## config.mk

```make
export PLATFORM = ihp-sg13g2
export DESIGN_NAME = mon_frame_rx_fifo
export DESIGN_NICKNAME = d
export VERILOG_FILES = /design/src/rtl/mon_frame_rx_fifo.sv
export SDC_FILE = /design/constraint.sdc
export NUM_CORES = 1
export LEC_CHECK = 0
export ABC_CLOCK_PERIOD_IN_PS = 4200
export BUFFER_PORTS_ARGS = -buffer_cell sg13g2_buf_2
export CAP_MARGIN = 20
export CORE_MARGIN = 20
export CORE_UTILIZATION = 60
export DETAILED_ROUTE_END_ITERATION = 10
export PLACE_DENSITY = 0.82
export SLEW_MARGIN = 20
export SYNTH_ARGS = -nofsm -noshare
export SYNTH_HDL_FRONTEND = slang
export SYNTH_SLANG_ARGS = --single-unit
```

## constraint.sdc

```tcl
create_clock -name mon_clk -period 4.2 [get_ports mon_clk]
set_clock_uncertainty 0.2 [all_clocks]
set_input_delay 0 -clock mon_clk [delete_from_list [all_inputs] [get_ports mon_clk]]
set_output_delay 0 -clock mon_clk [all_outputs]
set_load 0.01 [all_outputs]
```

## src/rtl/mon_frame_rx_fifo.sv

```systemverilog
// Serial frame receiver (start bit, DATA_WIDTH payload bits, stop bit) feeding
// a small FIFO with a valid/ready pop interface and sticky error flags.
module mon_frame_rx_fifo #(
    parameter int DATA_WIDTH = 40,
    parameter int DEPTH      = 4,
    parameter int MSB_FIRST  = 1
) (
    input  logic                       mon_clk,
    input  logic                       rst,
    input  logic                       to_mon,
    input  logic                       err_clear,
    output logic [DATA_WIDTH-1:0]      out_data,
    output logic                       out_valid,
    input  logic                       out_ready,
    output logic [$clog2(DEPTH):0]     fifo_level,
    output logic                       busy,
    output logic                       frame_err,
    output logic                       overflow
);

    localparam int CNT_W = $clog2(DATA_WIDTH);
    localparam int PTR_W = $clog2(DEPTH);
    localparam int LVL_W = PTR_W + 1;

    typedef enum logic [1:0] {
        IDLE,
        DATA,
        STOP
    } state_t;

    state_t                  state;
    state_t                  next_state;
    logic [CNT_W-1:0]        bit_cnt;
    logic [DATA_WIDTH-1:0]   shift_reg;
    logic [DATA_WIDTH-1:0]   mem [DEPTH];
    logic [PTR_W-1:0]        wr_ptr;
    logic [PTR_W-1:0]        rd_ptr;
    logic                    wr_req;
    logic                    bad_stop;
    logic                    full;
    logic                    pop;
    logic                    wr_en;
    logic                    drop;

    always_ff @(posedge mon_clk or posedge rst) begin
        if (rst) begin
            state <= IDLE;
        end else begin
            state <= next_state;
        end
    end

    always_comb begin
        next_state = state;
        case (state)
            IDLE: if (to_mon) next_state = DATA;
            DATA: if (bit_cnt == CNT_W'(DATA_WIDTH - 1)) next_state = STOP;
            STOP: next_state = IDLE;
            default: next_state = IDLE;
        endcase
    end

    always_ff @(posedge mon_clk or posedge rst) begin
        if (rst) begin
            bit_cnt   <= '0;
            shift_reg <= '0;
        end else begin
            case (state)
                IDLE: bit_cnt <= '0;
                DATA: begin
                    bit_cnt <= bit_cnt + CNT_W'(1);
                    if (MSB_FIRST != 0) begin
                        shift_reg <= {shift_reg[DATA_WIDTH-2:0], to_mon};
                    end else begin
                        shift_reg <= {to_mon, shift_reg[DATA_WIDTH-1:1]};
                    end
                end
                default: bit_cnt <= bit_cnt;
            endcase
        end
    end

    // A full FIFO still accepts a write when the head is popped on the same edge.
    assign busy      = (state != IDLE);
    assign wr_req    = (state == STOP) && !to_mon;
    assign bad_stop  = (state == STOP) && to_mon;
    assign out_valid = (fifo_level != '0);
    assign full      = (fifo_level == LVL_W'(DEPTH));
    assign pop       = out_valid && out_ready;
    assign wr_en     = wr_req && (!full || pop);
    assign drop      = wr_req && full && !pop;
    assign out_data  = out_valid ? mem[rd_ptr] : '0;

    always_ff @(posedge mon_clk) begin
        if (wr_en) begin
            mem[wr_ptr] <= shift_reg;
        end
    end

    always_ff @(posedge mon_clk or posedge rst) begin
        if (rst) begin
            wr_ptr     <= '0;
            rd_ptr     <= '0;
            fifo_level <= '0;
        end else begin
            if (wr_en) wr_ptr <= wr_ptr + PTR_W'(1);
            if (pop)   rd_ptr <= rd_ptr + PTR_W'(1);
            case ({wr_en, pop})
                2'b10:   fifo_level <= fifo_level + LVL_W'(1);
                2'b01:   fifo_level <= fifo_level - LVL_W'(1);
                default: fifo_level <= fifo_level;
            endcase
        end
    end

    // A new error event on the same edge as err_clear keeps the flag set.
    always_ff @(posedge mon_clk or posedge rst) begin
        if (rst) begin
            frame_err <= 1'b0;
            overflow  <= 1'b0;
        end else begin
            if (bad_stop)       frame_err <= 1'b1;
            else if (err_clear) frame_err <= 1'b0;
            if (drop)           overflow  <= 1'b1;
            else if (err_clear) overflow  <= 1'b0;
        end
    end

endmodule

```

# Word-level counts from Yosys, hierarchy flattened
# Memories as Yosys holds them, arrays and structs flattened.
# Cells that the tools add are included.
# W data, S select, Z words.
# word_totals
ff_bits,57
memories,1
mem_bits_rw,160
inputBits,5
word_cells,51
output_inout_bits,47
# memory_table
memory,depth,width,rd,rd_clocked_by_memory_dff,wr,line,rtl
mem,4,40,1,0,1,35,logic [DATA_WIDTH-1:0] mem [DEPTH];
# classes
eq_ne,8
reduce_logical,18
n_addsub,5
mux,11
# ops
op,count
$mux W40,1
$pmux W6 S2,1
$reduce_bool A2 Y1,5
$add A6 B1 Y6 const B,1
$eq A6 B6 Y1 const B,1
$logic_and A1 B1 Y1,6
$pmux W3 S2,1
$mux W1,5
$add A2 B1 Y2 const B,2
$eq A2 B1 Y1 const B,2
$eq A2 B2 Y1 const B,2
$mux W2,2
$ne A2 B2 Y1 const B,2
$pmux W2 S2,1
$add A3 B1 Y3 const B,1
$eq A3 B3 Y1 const B,1
$logic_not A1 Y1,3
$reduce_bool A3 Y1,1
$sub A3 B1 Y3 const B,1
$logic_not A2 Y1,1
$reduce_and A2 Y1,1
$logic_or A1 B1 Y1,1

# Longest topological paths before layout
# Gate-level depths: netlist (run 1).
# logic_depth
ltp_word,6
mapped_depth,8
ltp_nobuf,4

# Least setup slack after synthesis (run 1)
# OpenSTA, ideal clock, no wires.
# synth_timing
path_kind,reg-to-reg
startpoint,register state[1]
endpoint,memory mem[0][0]
slack_ns,2.814
path_stages_with_launch,7
t_required_ns,3.878
path_buffers,2
arrival_time_ns,1.064
setup_ns,0.122
synth_period_minus_slack_ns,1.386
cell_sequence,dfrbpq_1 -> buf_8 -> nor2b_2 -> nand2_2 -> nor4_2 -> buf_8 -> mux2_1
# synth_between
elab_chain_len,5
# synth_rtl
item,line,rtl
"start, declared",31,state_t state;
"start signal, assigned",49,state <= next_state;
$eq A2 B2 Y1,85,assign wr_req = (state == STOP) && !to_mon;
$logic_and A1 B1 Y1,85,
$logic_and A1 B1 Y1,90,assign wr_en = wr_req && (!full || pop);
$mux W1,95,if (wr_en) begin
$mux W1 (not written as such),96,mem[wr_ptr] <= shift_reg;
"end, declared",35,
# Every way passes these cells.

# Worst setup path in the final report (run 1)
# layout_timing
startpoint,register rd_ptr[0]
endpoint,output out_data[18]
# layout_between
elab_chain_len,2
# layout_rtl
item,line,rtl
"start, declared",37,logic [PTR_W-1:0] rd_ptr;
"start signal, assigned",107,if (pop) rd_ptr <= rd_ptr + PTR_W'(1);
$mem_v2 Z4 W40,--,
$mux W40,92,assign out_data = out_valid ? mem[rd_ptr] : '0;
"end, declared",12,"output logic [DATA_WIDTH-1:0] out_data,"
# Every way passes these cells.

==> metrics.txt, run 1 <==
critical path capture point type output port; Final Core Density 0.724; share of cells above drive strength 1 0.101; cell row count 44; first-pass GRT wire length 43.7 mm; max-cap violations 0; 1st-pass router iterations 4; final setup violating endpoints 0; Hold Fails Final Rpt 0; Final min period 2.32 ns; Final Cell Area 20,600 um^2; clk slew on worst S/H paths 0.03 ns; Post-route DRC 0; placed inst area 19,100 um^2; Die Y-Extent ~210 um; TritonCTS Sinks 217; kind of critical path flop to output port; Critical Path Max Stage Delay ~0.35 ns; Max clock buf depth 3; Placeable Area 28,400 um^2; crit-path cells buf_1 -> buf_1 -> buf_1 -> mux4_1 -> nor2b_1 -> buf_2; commonest non-fill, non-tap cell in the layout dfrbpq_1; DRT antenna net count 0; antenna violations before repair 0; Vias 5,500; Layout Nets between 900 and 1,000; Post-Route WL 27.8 mm; cell family with most CP delay buffers and inverters; I/O pins 52; number of well taps 0; max reg flops 160; most frequent cells in the layout dfrbpq_1 (217), mux2_1 (203), tiehi (160); Seq/Total Area, Yosys 0.605; Fmax 0.431 GHz; post-cts sizing count 0; critical path's most frequent cell buf_1; syn_area_per_cell 27.5 um^2; H-tree depth 2; Metal4 wire length 354 um; Crit path buffers/inverters 4; Overall Power between 5000 and 6000 uW; ANT cells 0; Starting Density 0.618; wl on Metal2 around 16 mm; Worst Path Max Fanout 8; mean number of vias per cell 6.12; initial drt markers 258; vias in the first global route 6,050; Remaining Overflow, GRT 0; unrepaired setup endpoints after global routing false; Worst-Skew Late Latency around 0.3 ns; top routing layer in use Metal4; Hold Path Class input port to flop; Placer Congestion 0.494; pins over their fanout limit 0; Num CTS Buffers 33; port bufs 51; slowest CP cell buf_1; max-slew violations 0; Netlist cell types 33; Crit path arrival time 2.12 ns; area of the mapped netlist 17,600 um^2; status completed; multi-input combinational cell area 6300 um^2; peak supply drop 5530 uV; Filler Cells Inserted 1,118; Metal3 Wirelength 11.7 mm; synthesis-to-finish area growth 17.2%; Syn Inst Count 638; Reg area 10,600 um^2; WP data required ~4.0 ns; Worst-Margin Slew about 0.59 ns; CTS tree built; period utilisation layout 0.553; P_leak 0.637 uW; largest net degree at the start of global routing 9; reg2reg setup slack 2.06 ns; Routed wire per std cell slightly above 30 um; number of synthesized register bits approximately 220; PD cells 283 nW/um^2; Tot GR Track Use 0.0834; Ys Warns 1; DIE WIDTH 211 um; die footprint 44,600 um^2; Slew HR 0.765; CP startpoint kind flop; Detail Placement HPWL 20.1 mm; CTS root buffer buf_8; TNS Setup 0 ns
layer usage:
layer,global-route usage,up-vias
Metal4,0.000793,0
Metal2,0.218,2573
Metal3,0.126,51
Metal1,-,2876
Metal5,0,-
report_power, final:
| group | internal, uW | switching, uW |
|---|---|---|
| Sequential | 3120 | 236 |
| Combinational | 566 | 233 |
| Clock | 1090 | 578 |
| Total | 4770 | 1050 |
cell families after synthesis:
logic type | after synthesis | share of synthesized area
muxes | 243 | 0.296
DFF | 217 | 0.605
and+or+nand+nor | 90 | 0.0476
buffers and inverters | 64 | 0.0361
AOI/OAI and AO/OA | 18 | 0.0103
xor gates and xnor gates | 5 | 0.00413
other | 1 | 0.000413
path summary, 6_finish.rpt:
path	depth (start not counted)	end	startpoint
max	6	out_data[18]	rd_ptr[0]
min	5	frame_err	err_clear
max reg2reg	7	mem[3][18]	state[0]
min reg2reg	1	mem[2][31]	mem[2][31]
max in group asynchronous	7	bit_cnt[0]	rst
min in group asynchronous	3	shift_reg[27]	rst
tightest hold or removal path: stages:
cell	delay, ns
dlygate4sd3_1	0.35
buf_2	0.07
inv_1	0.04
a22oi_1	0.08
inv_1	0.04
what timing repair did:
action / in CTS / in global routing
setup buffers: 0 / 0
hold buffers: 5 / 0
hold endpoints to repair: 18 / 0
Yosys cell counts (all sizes together):
master    n  area (um^2)
mux4     40         1520
nand3b    1         12.7
nand4     4         43.5
nor3      4         43.5
buf      49          552
nand2b    6         54.4
xnor2     4         58.1
or2       3         27.2
a21oi     3         27.2
mux2    203         3680
inv      15         83.5
nor2b    43          394
a22oi     4         43.4
a221oi    2         29.0
o21ai     9         81.6
xor2      1         14.5
and2      2         18.1
nand2     9         68.9
or3       2         25.4
tiehi     1         7.26
nand3     2         18.1
nor2     10         76.2
nor4      4         54.4
dfrbpq  217        10600
per-stage QoR:
stage / setup WS [ns] / hold WS (ns) / std cells
after global routing: 1.72 / 0.101 / 898
after floorplan: 2.79 / -0.0712 / 797
after CTS: 1.84 / 0.0895 / 898
after global placement: 2.17 / 0.0323 / 858
final: 1.88 / 0.105 / 898
after detailed placement: 2.11 / 0.0402 / 858
area by class of cell:
type / instances / area share
Timing Repair Buffer: 115 / 0.0472
Sequential cell: 217 / 0.516
Inverter: 15 / 0.00405
Multi-Input combinational cell: 356 / 0.306
Clock inverter: 1 / 0.000264
Tie cell: 160 / 0.0564
Clock buffer: 34 / 0.0696
(Power assumes the default switching activity.)
==> run 2: changes to the inputs <==
--- a/config.mk
+++ b/config.mk
@@ -5,13 +5,13 @@
 export SDC_FILE = /design/constraint.sdc
 export NUM_CORES = 1
 export LEC_CHECK = 0
-export ABC_CLOCK_PERIOD_IN_PS = 4200
+export ABC_CLOCK_PERIOD_IN_PS = 2050
 export BUFFER_PORTS_ARGS = -buffer_cell sg13g2_buf_2
 export CAP_MARGIN = 20
 export CORE_MARGIN = 20
-export CORE_UTILIZATION = 60
+export CORE_UTILIZATION = 54
 export DETAILED_ROUTE_END_ITERATION = 10
-export PLACE_DENSITY = 0.82
+export PLACE_DENSITY = 0.78
 export SLEW_MARGIN = 20
 export SYNTH_ARGS = -nofsm -noshare
 export SYNTH_HDL_FRONTEND = slang
==> constraint.sdc (replaced) <==
create_clock -name mon_clk -period 2.05 [get_ports mon_clk]
set_clock_uncertainty 0.2 [all_clocks]
set_input_delay 0 -clock mon_clk [delete_from_list [all_inputs] [get_ports mon_clk]]
set_output_delay 0 -clock mon_clk [all_outputs]
set_load 0.01 [all_outputs]
==> run 2 against run 1 <==
Effect of this change:
- clock power grew 110%
- final area is 0.63% higher
- wire length decreased by 0.51%
- power rose by 110%
- utilization is 7.6 points lower
- critical path type unchanged
- largest cell class unchanged
- combinational power is 110% higher
- largest power group unchanged
- non-clock buffer count up 10
- die area up 9.0%
- global-route usage shrank 0.78 points
- register-to-register slack got worse by 1.7 ns
- highest routed layer is now Metal5
- critical path depth is 1 higher
==> metrics.txt, run 2 (synthesis gave the netlist of run 1 again) <==
status completed; DIE WIDTH approximately 220 um; placed inst area 19,200 um^2; dpl ws 0.384 ns; 1st-pass router iterations 4; Slew HR 0.837; Reg area 10,600 um^2; multi-input combinational cell area around 6300 um^2; first-pass GRT wire length 43.1 mm; Placeable Area 32,000 um^2; H-tree depth 2; Num CTS Buffers 33; critical path's most frequent cell buf_1; Post-route DRC 0; Hold Slack 0.110 ns; max-slew violations 0; CTS root buffer buf_8; ANT cells 0; cell row count 47; DRT antenna net count 0; Max clock buf depth 3; most frequent cells in the layout dfrbpq_1 (217), mux2_1 (203), tiehi (160); slowest CP cell nor3_1; mean number of vias per cell 6.00; synthesis-to-finish area growth 17.9%; clk slew on worst S/H paths 0.03 ns; Critical Path Stages 7; unrepaired setup endpoints after global routing false; Critical Path Max Stage Delay 0.23 ns; Metal3 Wirelength about 11 mm; I/O pins 52; Routed wire per std cell 30.5 um; worst setup margin 0.257 ns; initial drt markers 224; Post-Route WL approximately 28 mm; share of cells above drive strength 1 0.115; Die Y-Extent between 200 and 250 um; pins over their fanout limit 0; period utilisation layout 0.875; Crit path arrival time between 1.5 and 2 ns; kind of critical path flop to output port; largest net degree at the start of global routing 9; Final Core Density 0.648; vias in the first global route between 6,000 and 7,000; Tot GR Track Use 0.0756; PD cells just under 600 nW/um^2; max-cap violations 0; Final Cell Area 20,700 um^2; reg2reg setup slack 0.37 ns; Placer Congestion approximately 0.48; CTS tree built; Remaining Overflow, GRT 0; antenna violations before repair 0; Hold Path Class input port to flop; max reg flops 160; peak supply drop ~4600 uV; number of well taps 0; wl on Metal2 15.7 mm; Fmax 0.558 GHz; TritonCTS Sinks 217; WP data required approximately 1.9 ns; hold path depth 5; Hold Fails Final Rpt 0; port bufs 51; final setup violating endpoints 0; Vias 5,452; Layout Nets 913; Detail Placement HPWL between 20 and 25 mm; commonest non-fill, non-tap cell in the layout dfrbpq_1; critical path capture point type output port; P_leak between 0.8 and 0.9 uW; Worst-Margin Slew 0.408 ns; worst reg2reg path depth 6; crit-path cells buf_1 -> nor3_1 -> buf_1 -> buf_2 -> buf_1 -> nor2b_1 -> buf_2; Metal4 wire length 533 um; TNS Setup 0 ns; die footprint 48,600 um^2; Worst-Skew Late Latency 0.30 ns; Setup Fix Bufs, Post-CTS 0; Starting Density 0.549; Filler Cells Inserted 1,420; Final min period around 1.8 ns; Crit path buffers/inverters 5; Worst Path Max Fanout 8; cell family with most CP delay buffers and inverters; CP startpoint kind flop
run 2: cell count changes in the layout (fill, tap and decap cells not counted), sizes merged:
cell	change
buf	+10
run 2: worst reg2reg max path, stage delays in order, from the launching register on:
cell	delay (ns)
dfrbpq_1	0.24
nand2b_1	0.17
nor2_2	0.15
nand4_1	0.16
buf_1	0.20
buf_1	0.25
mux2_1	0.18
run 2: area by class of cell:
| class | instances | share of cell area |
|---|---|---|
| inverters | 15 | 0.00403 |
| multi-input cells | 356 | 0.304 |
| tie cells | 160 | 0.0561 |
| clock inverters | 1 | 0.000263 |
| repair buffers | 125 | 0.0533 |
| flip-flops and latches | 217 | 0.513 |
| clock buffers | 34 | 0.0692 |
run 2: final timing paths:
| path | from | to |
|---|---|---|
| setup / recovery | fifo_level[0] | out_data[14] |
| hold / removal | err_clear | frame_err |
| min in group asynchronous | rst | shift_reg[9] |
| max in group asynchronous | rst | shift_reg[31] |
| setup reg to reg | state[0] | mem[1][10] |
| hold reg to reg | mem[3][9] | mem[3][9] |
run 2: power breakdown:
group / internal (uW) / switching, uW
combinational: 1170 / 502
clock: 2220 / 1190
sequential: 6400 / 459
total: 9790 / 2150
run 2: what timing repair did:
action | CTS | global route
resized for setup | 0 | 0
hold buffers | 5 | 0
endpoints found under the hold margin | 16 | 0
endpoints found under the setup margin | 0 | 0
run 2: metrics by stage:
stage	total power, uW	std cells
after floorplan	8220	797
after global placement	8520	868
after detailed placement	8590	868
after CTS	12000	908
after global routing	12300	908
final	11900	908
run 2: metal layers:
| layer | GRT usage | part of all wire |
|---|---|---|
| Metal5 | 0 | 0.00025 |
| Metal4 | 0.000641 | 0.019 |
| Metal3 | 0.112 | 0.41 |
| Metal2 | 0.200 | 0.57 |
==> run 3: changes to the inputs <==
--- a/config.mk
+++ b/config.mk
@@ -5,13 +5,13 @@
 export SDC_FILE = /design/constraint.sdc
 export NUM_CORES = 1
 export LEC_CHECK = 0
-export ABC_CLOCK_PERIOD_IN_PS = 2050
+export ABC_CLOCK_PERIOD_IN_PS = 1600
 export BUFFER_PORTS_ARGS = -buffer_cell sg13g2_buf_2
 export CAP_MARGIN = 20
 export CORE_MARGIN = 20
 export CORE_UTILIZATION = 54
 export DETAILED_ROUTE_END_ITERATION = 10
-export PLACE_DENSITY = 0.78
+export PLACE_DENSITY_LB_ADDON = 0.25
 export SLEW_MARGIN = 20
 export SYNTH_ARGS = -nofsm -noshare
 export SYNTH_HDL_FRONTEND = slang
==> constraint.sdc (replaced) <==
create_clock -name mon_clk -period 1.6 [get_ports mon_clk]
set_clock_uncertainty 0.2 [all_clocks]
set_input_delay 0 -clock mon_clk [delete_from_list [all_inputs] [get_ports mon_clk]]
set_output_delay 0 -clock mon_clk [all_outputs]
set_load 0.01 [all_outputs]
==> run 3 against run 2 <==
Effect of this change:
- worst hold slack improved by 0.0026 ns
- global-route usage rose by 0.14 points
- first-iteration DRC count is 5.8% lower
- largest cell class unchanged
- clock-buffer cell count is the same
- critical path type is now flop to flop
- power increased by 29%
- critical path depth is 1 lower
- utilization increased by 0.95 points
- largest power group unchanged
- sequential cell count did not move
==> metrics.txt, run 3 (synthesis gave the netlist of run 1 again) <==
Slew HR 0.874; power share of the clock group 0.284; most frequent cells in the layout dfrbpq_1 (217), mux2_1 (203), tiehi (160); share of cells above drive strength 1 0.155; TritonCTS Sinks 217; switching power share of the total 0.182; final setup violating endpoints 0; CTS root buffer buf_8; Hold Fails Final Rpt 0; DIE WIDTH about 220 um; kind of critical path flop to flop; PD cells around 730 nW/um^2; Tot GR Track Use 0.0770; TNS Setup 0 ns; die footprint 48,600 um^2; period utilisation layout 0.957; Final min period 1.53 ns; Comb power frac 0.143; Metal3 Wirelength 12.0 mm; port bufs 51; Post-Route WL 27.8 mm; Metal4 wire length 497 um; clk slew on worst S/H paths around 0.03 ns; max reg flops 160; CP startpoint kind flop; status completed; H-tree depth 2; Num CTS Buffers 33; Worst-Margin Slew roughly 0.32 ns; critical path capture point type flop; register share of total power 0.572; Worst-Skew Late Latency 0.30 ns; Worst Path Max Fanout 8; DRT antenna net count 0; first-pass GRT wire length 43.8 mm; Fmax 0.653 GHz; slowest CP cell dfrbpq_1; vias in the first global route between 6,000 and 7,000; peak supply drop approximately 6700 uV; Final Non-Filler Cells 918; unrepaired setup endpoints after global routing false; Die Y-Extent 220 um; Placeable Area 32,000 um^2; Final Core Density 0.657; P_int 12,600 uW; Placer Congestion between 0.4 and 0.5; Max clock buf depth 3; ANT cells 0; Vias between 5,000 and 6,000; I/O pins 52; pins over their fanout limit 0; antenna violations before repair 0; Crit path arrival time between 1.5 and 2 ns; Layout Nets ~920; Psw 2800 uW; mean number of vias per cell roughly 5.9; largest net degree at the start of global routing 9; Critical Path Max Stage Delay between 0.2 and 0.25 ns; synthesis-to-finish area growth 19.6%; CTS tree built; wl on Metal2 15.3 mm; top routing layer in use Metal4; Hold Path Class flop to flop; Post-route DRC 0; WP data required between 1.5 and 2 ns; Placed Instances 876; number of well taps 0; commonest non-fill, non-tap cell in the layout dfrbpq_1; crit-path cells nand2b_1 -> nor2_2 -> nand4_1 -> buf_4 -> buf_2 -> mux2_1; initial drt markers 211; P_leak about 0.84 uW; Remaining Overflow, GRT 0; max-cap violations 0; max-slew violations 0; Detail Placement HPWL ~20 mm; 1st-pass router iterations 4; Routed wire per std cell 30.3 um; cell row count 47; Starting Density 0.549
==> run 3: cell types whose count changed in the layout (fill, tap and decap cells not counted) <==
| cell | before | now |
|---|---|---|
| buf_1 | 56 | 28 |
| dlygate4sd3_1 | 5 | 6 |
| nor3_2 | 1 | 2 |
| nor3_1 | 3 | 2 |
| buf_4 | 1 | 15 |
| buf_2 | 61 | 79 |
| buf_8 | 7 | 12 |
==> run 3: critical path, delay by kind of cell (launching register included) <==
kind,cells,cell delay (ns)
and+or+nand+nor,3,0.50
DFF,1,0.23
muxes,1,0.16
buffers and inverters,2,0.32
==> run 3: per-stage QoR <==
stage | hold WS (ns) | cell area (um^2) | setup WS, ns | power, uW
2_1_floorplan | -0.0712 | 18700 | 0.193 | 10500
3_3_place_gp | 0.0355 | 19400 | 0.127 | 11000
3_5_place_dp | 0.0411 | 19400 | 0.0777 | 11100
4_1_cts | 0.117 | 21000 | 0.00622 | 15400
5_1_grt | 0.122 | 21000 | 0.000418 | 15800
6_report | 0.112 | 21000 | 0.0690 | 15400
==> run 3: cell type report <==
type,count,area (um^2)
tie cells,160,1160
clock buffers,34,1430
clock inverters,1,5.44
fillers,1393,11000
inverters,15,83.5
flip-flops and latches,217,10600
multi-input cells,356,6310
repair buffers,135,1400
==> run 3: power by group through the flow <==
stage	Sequential [uW]	Clock (uW)	Combinational [uW]
2_1_floorplan	8590	0	1940
3_3_place_gp	8840	0	2160
3_5_place_dp	8880	0	2190
4_1_cts	8830	4400	2210
5_1_grt	8920	4580	2320
6_report	8810	4380	2210
==> run 3: repair_timing <==
action	in CTS	in global routing
setup buffers	1	0
endpoints found under the setup margin	31	55
endpoints found under the hold margin	14	0
gates cloned	0	0
gates resized for setup	6	9
pin swaps	1	3
hold buffers	6	0
==> run 3: worst paths after layout <==
check                            from       endpoint  slack [ns]  cells past startpoint
min                        bit_cnt[5]     bit_cnt[5]        0.11                      2
max in group asynchronous         rst  shift_reg[39]        0.50                      5
min in group asynchronous         rst  shift_reg[18]        0.25                      3
max reg2reg                  state[1]     mem[2][11]        0.07                      6
max                          state[1]     mem[2][11]        0.07                      6
min reg2reg                bit_cnt[5]     bit_cnt[5]        0.11                      2
==> run 3: per-layer routing <==
layer | GRT usage | up-vias
Metal5 | 0 | -
Metal1 | - | 2911
Metal2 | 0.193 | 2466
Metal4 | 0.00220 | 0
Metal3 | 0.121 | 69
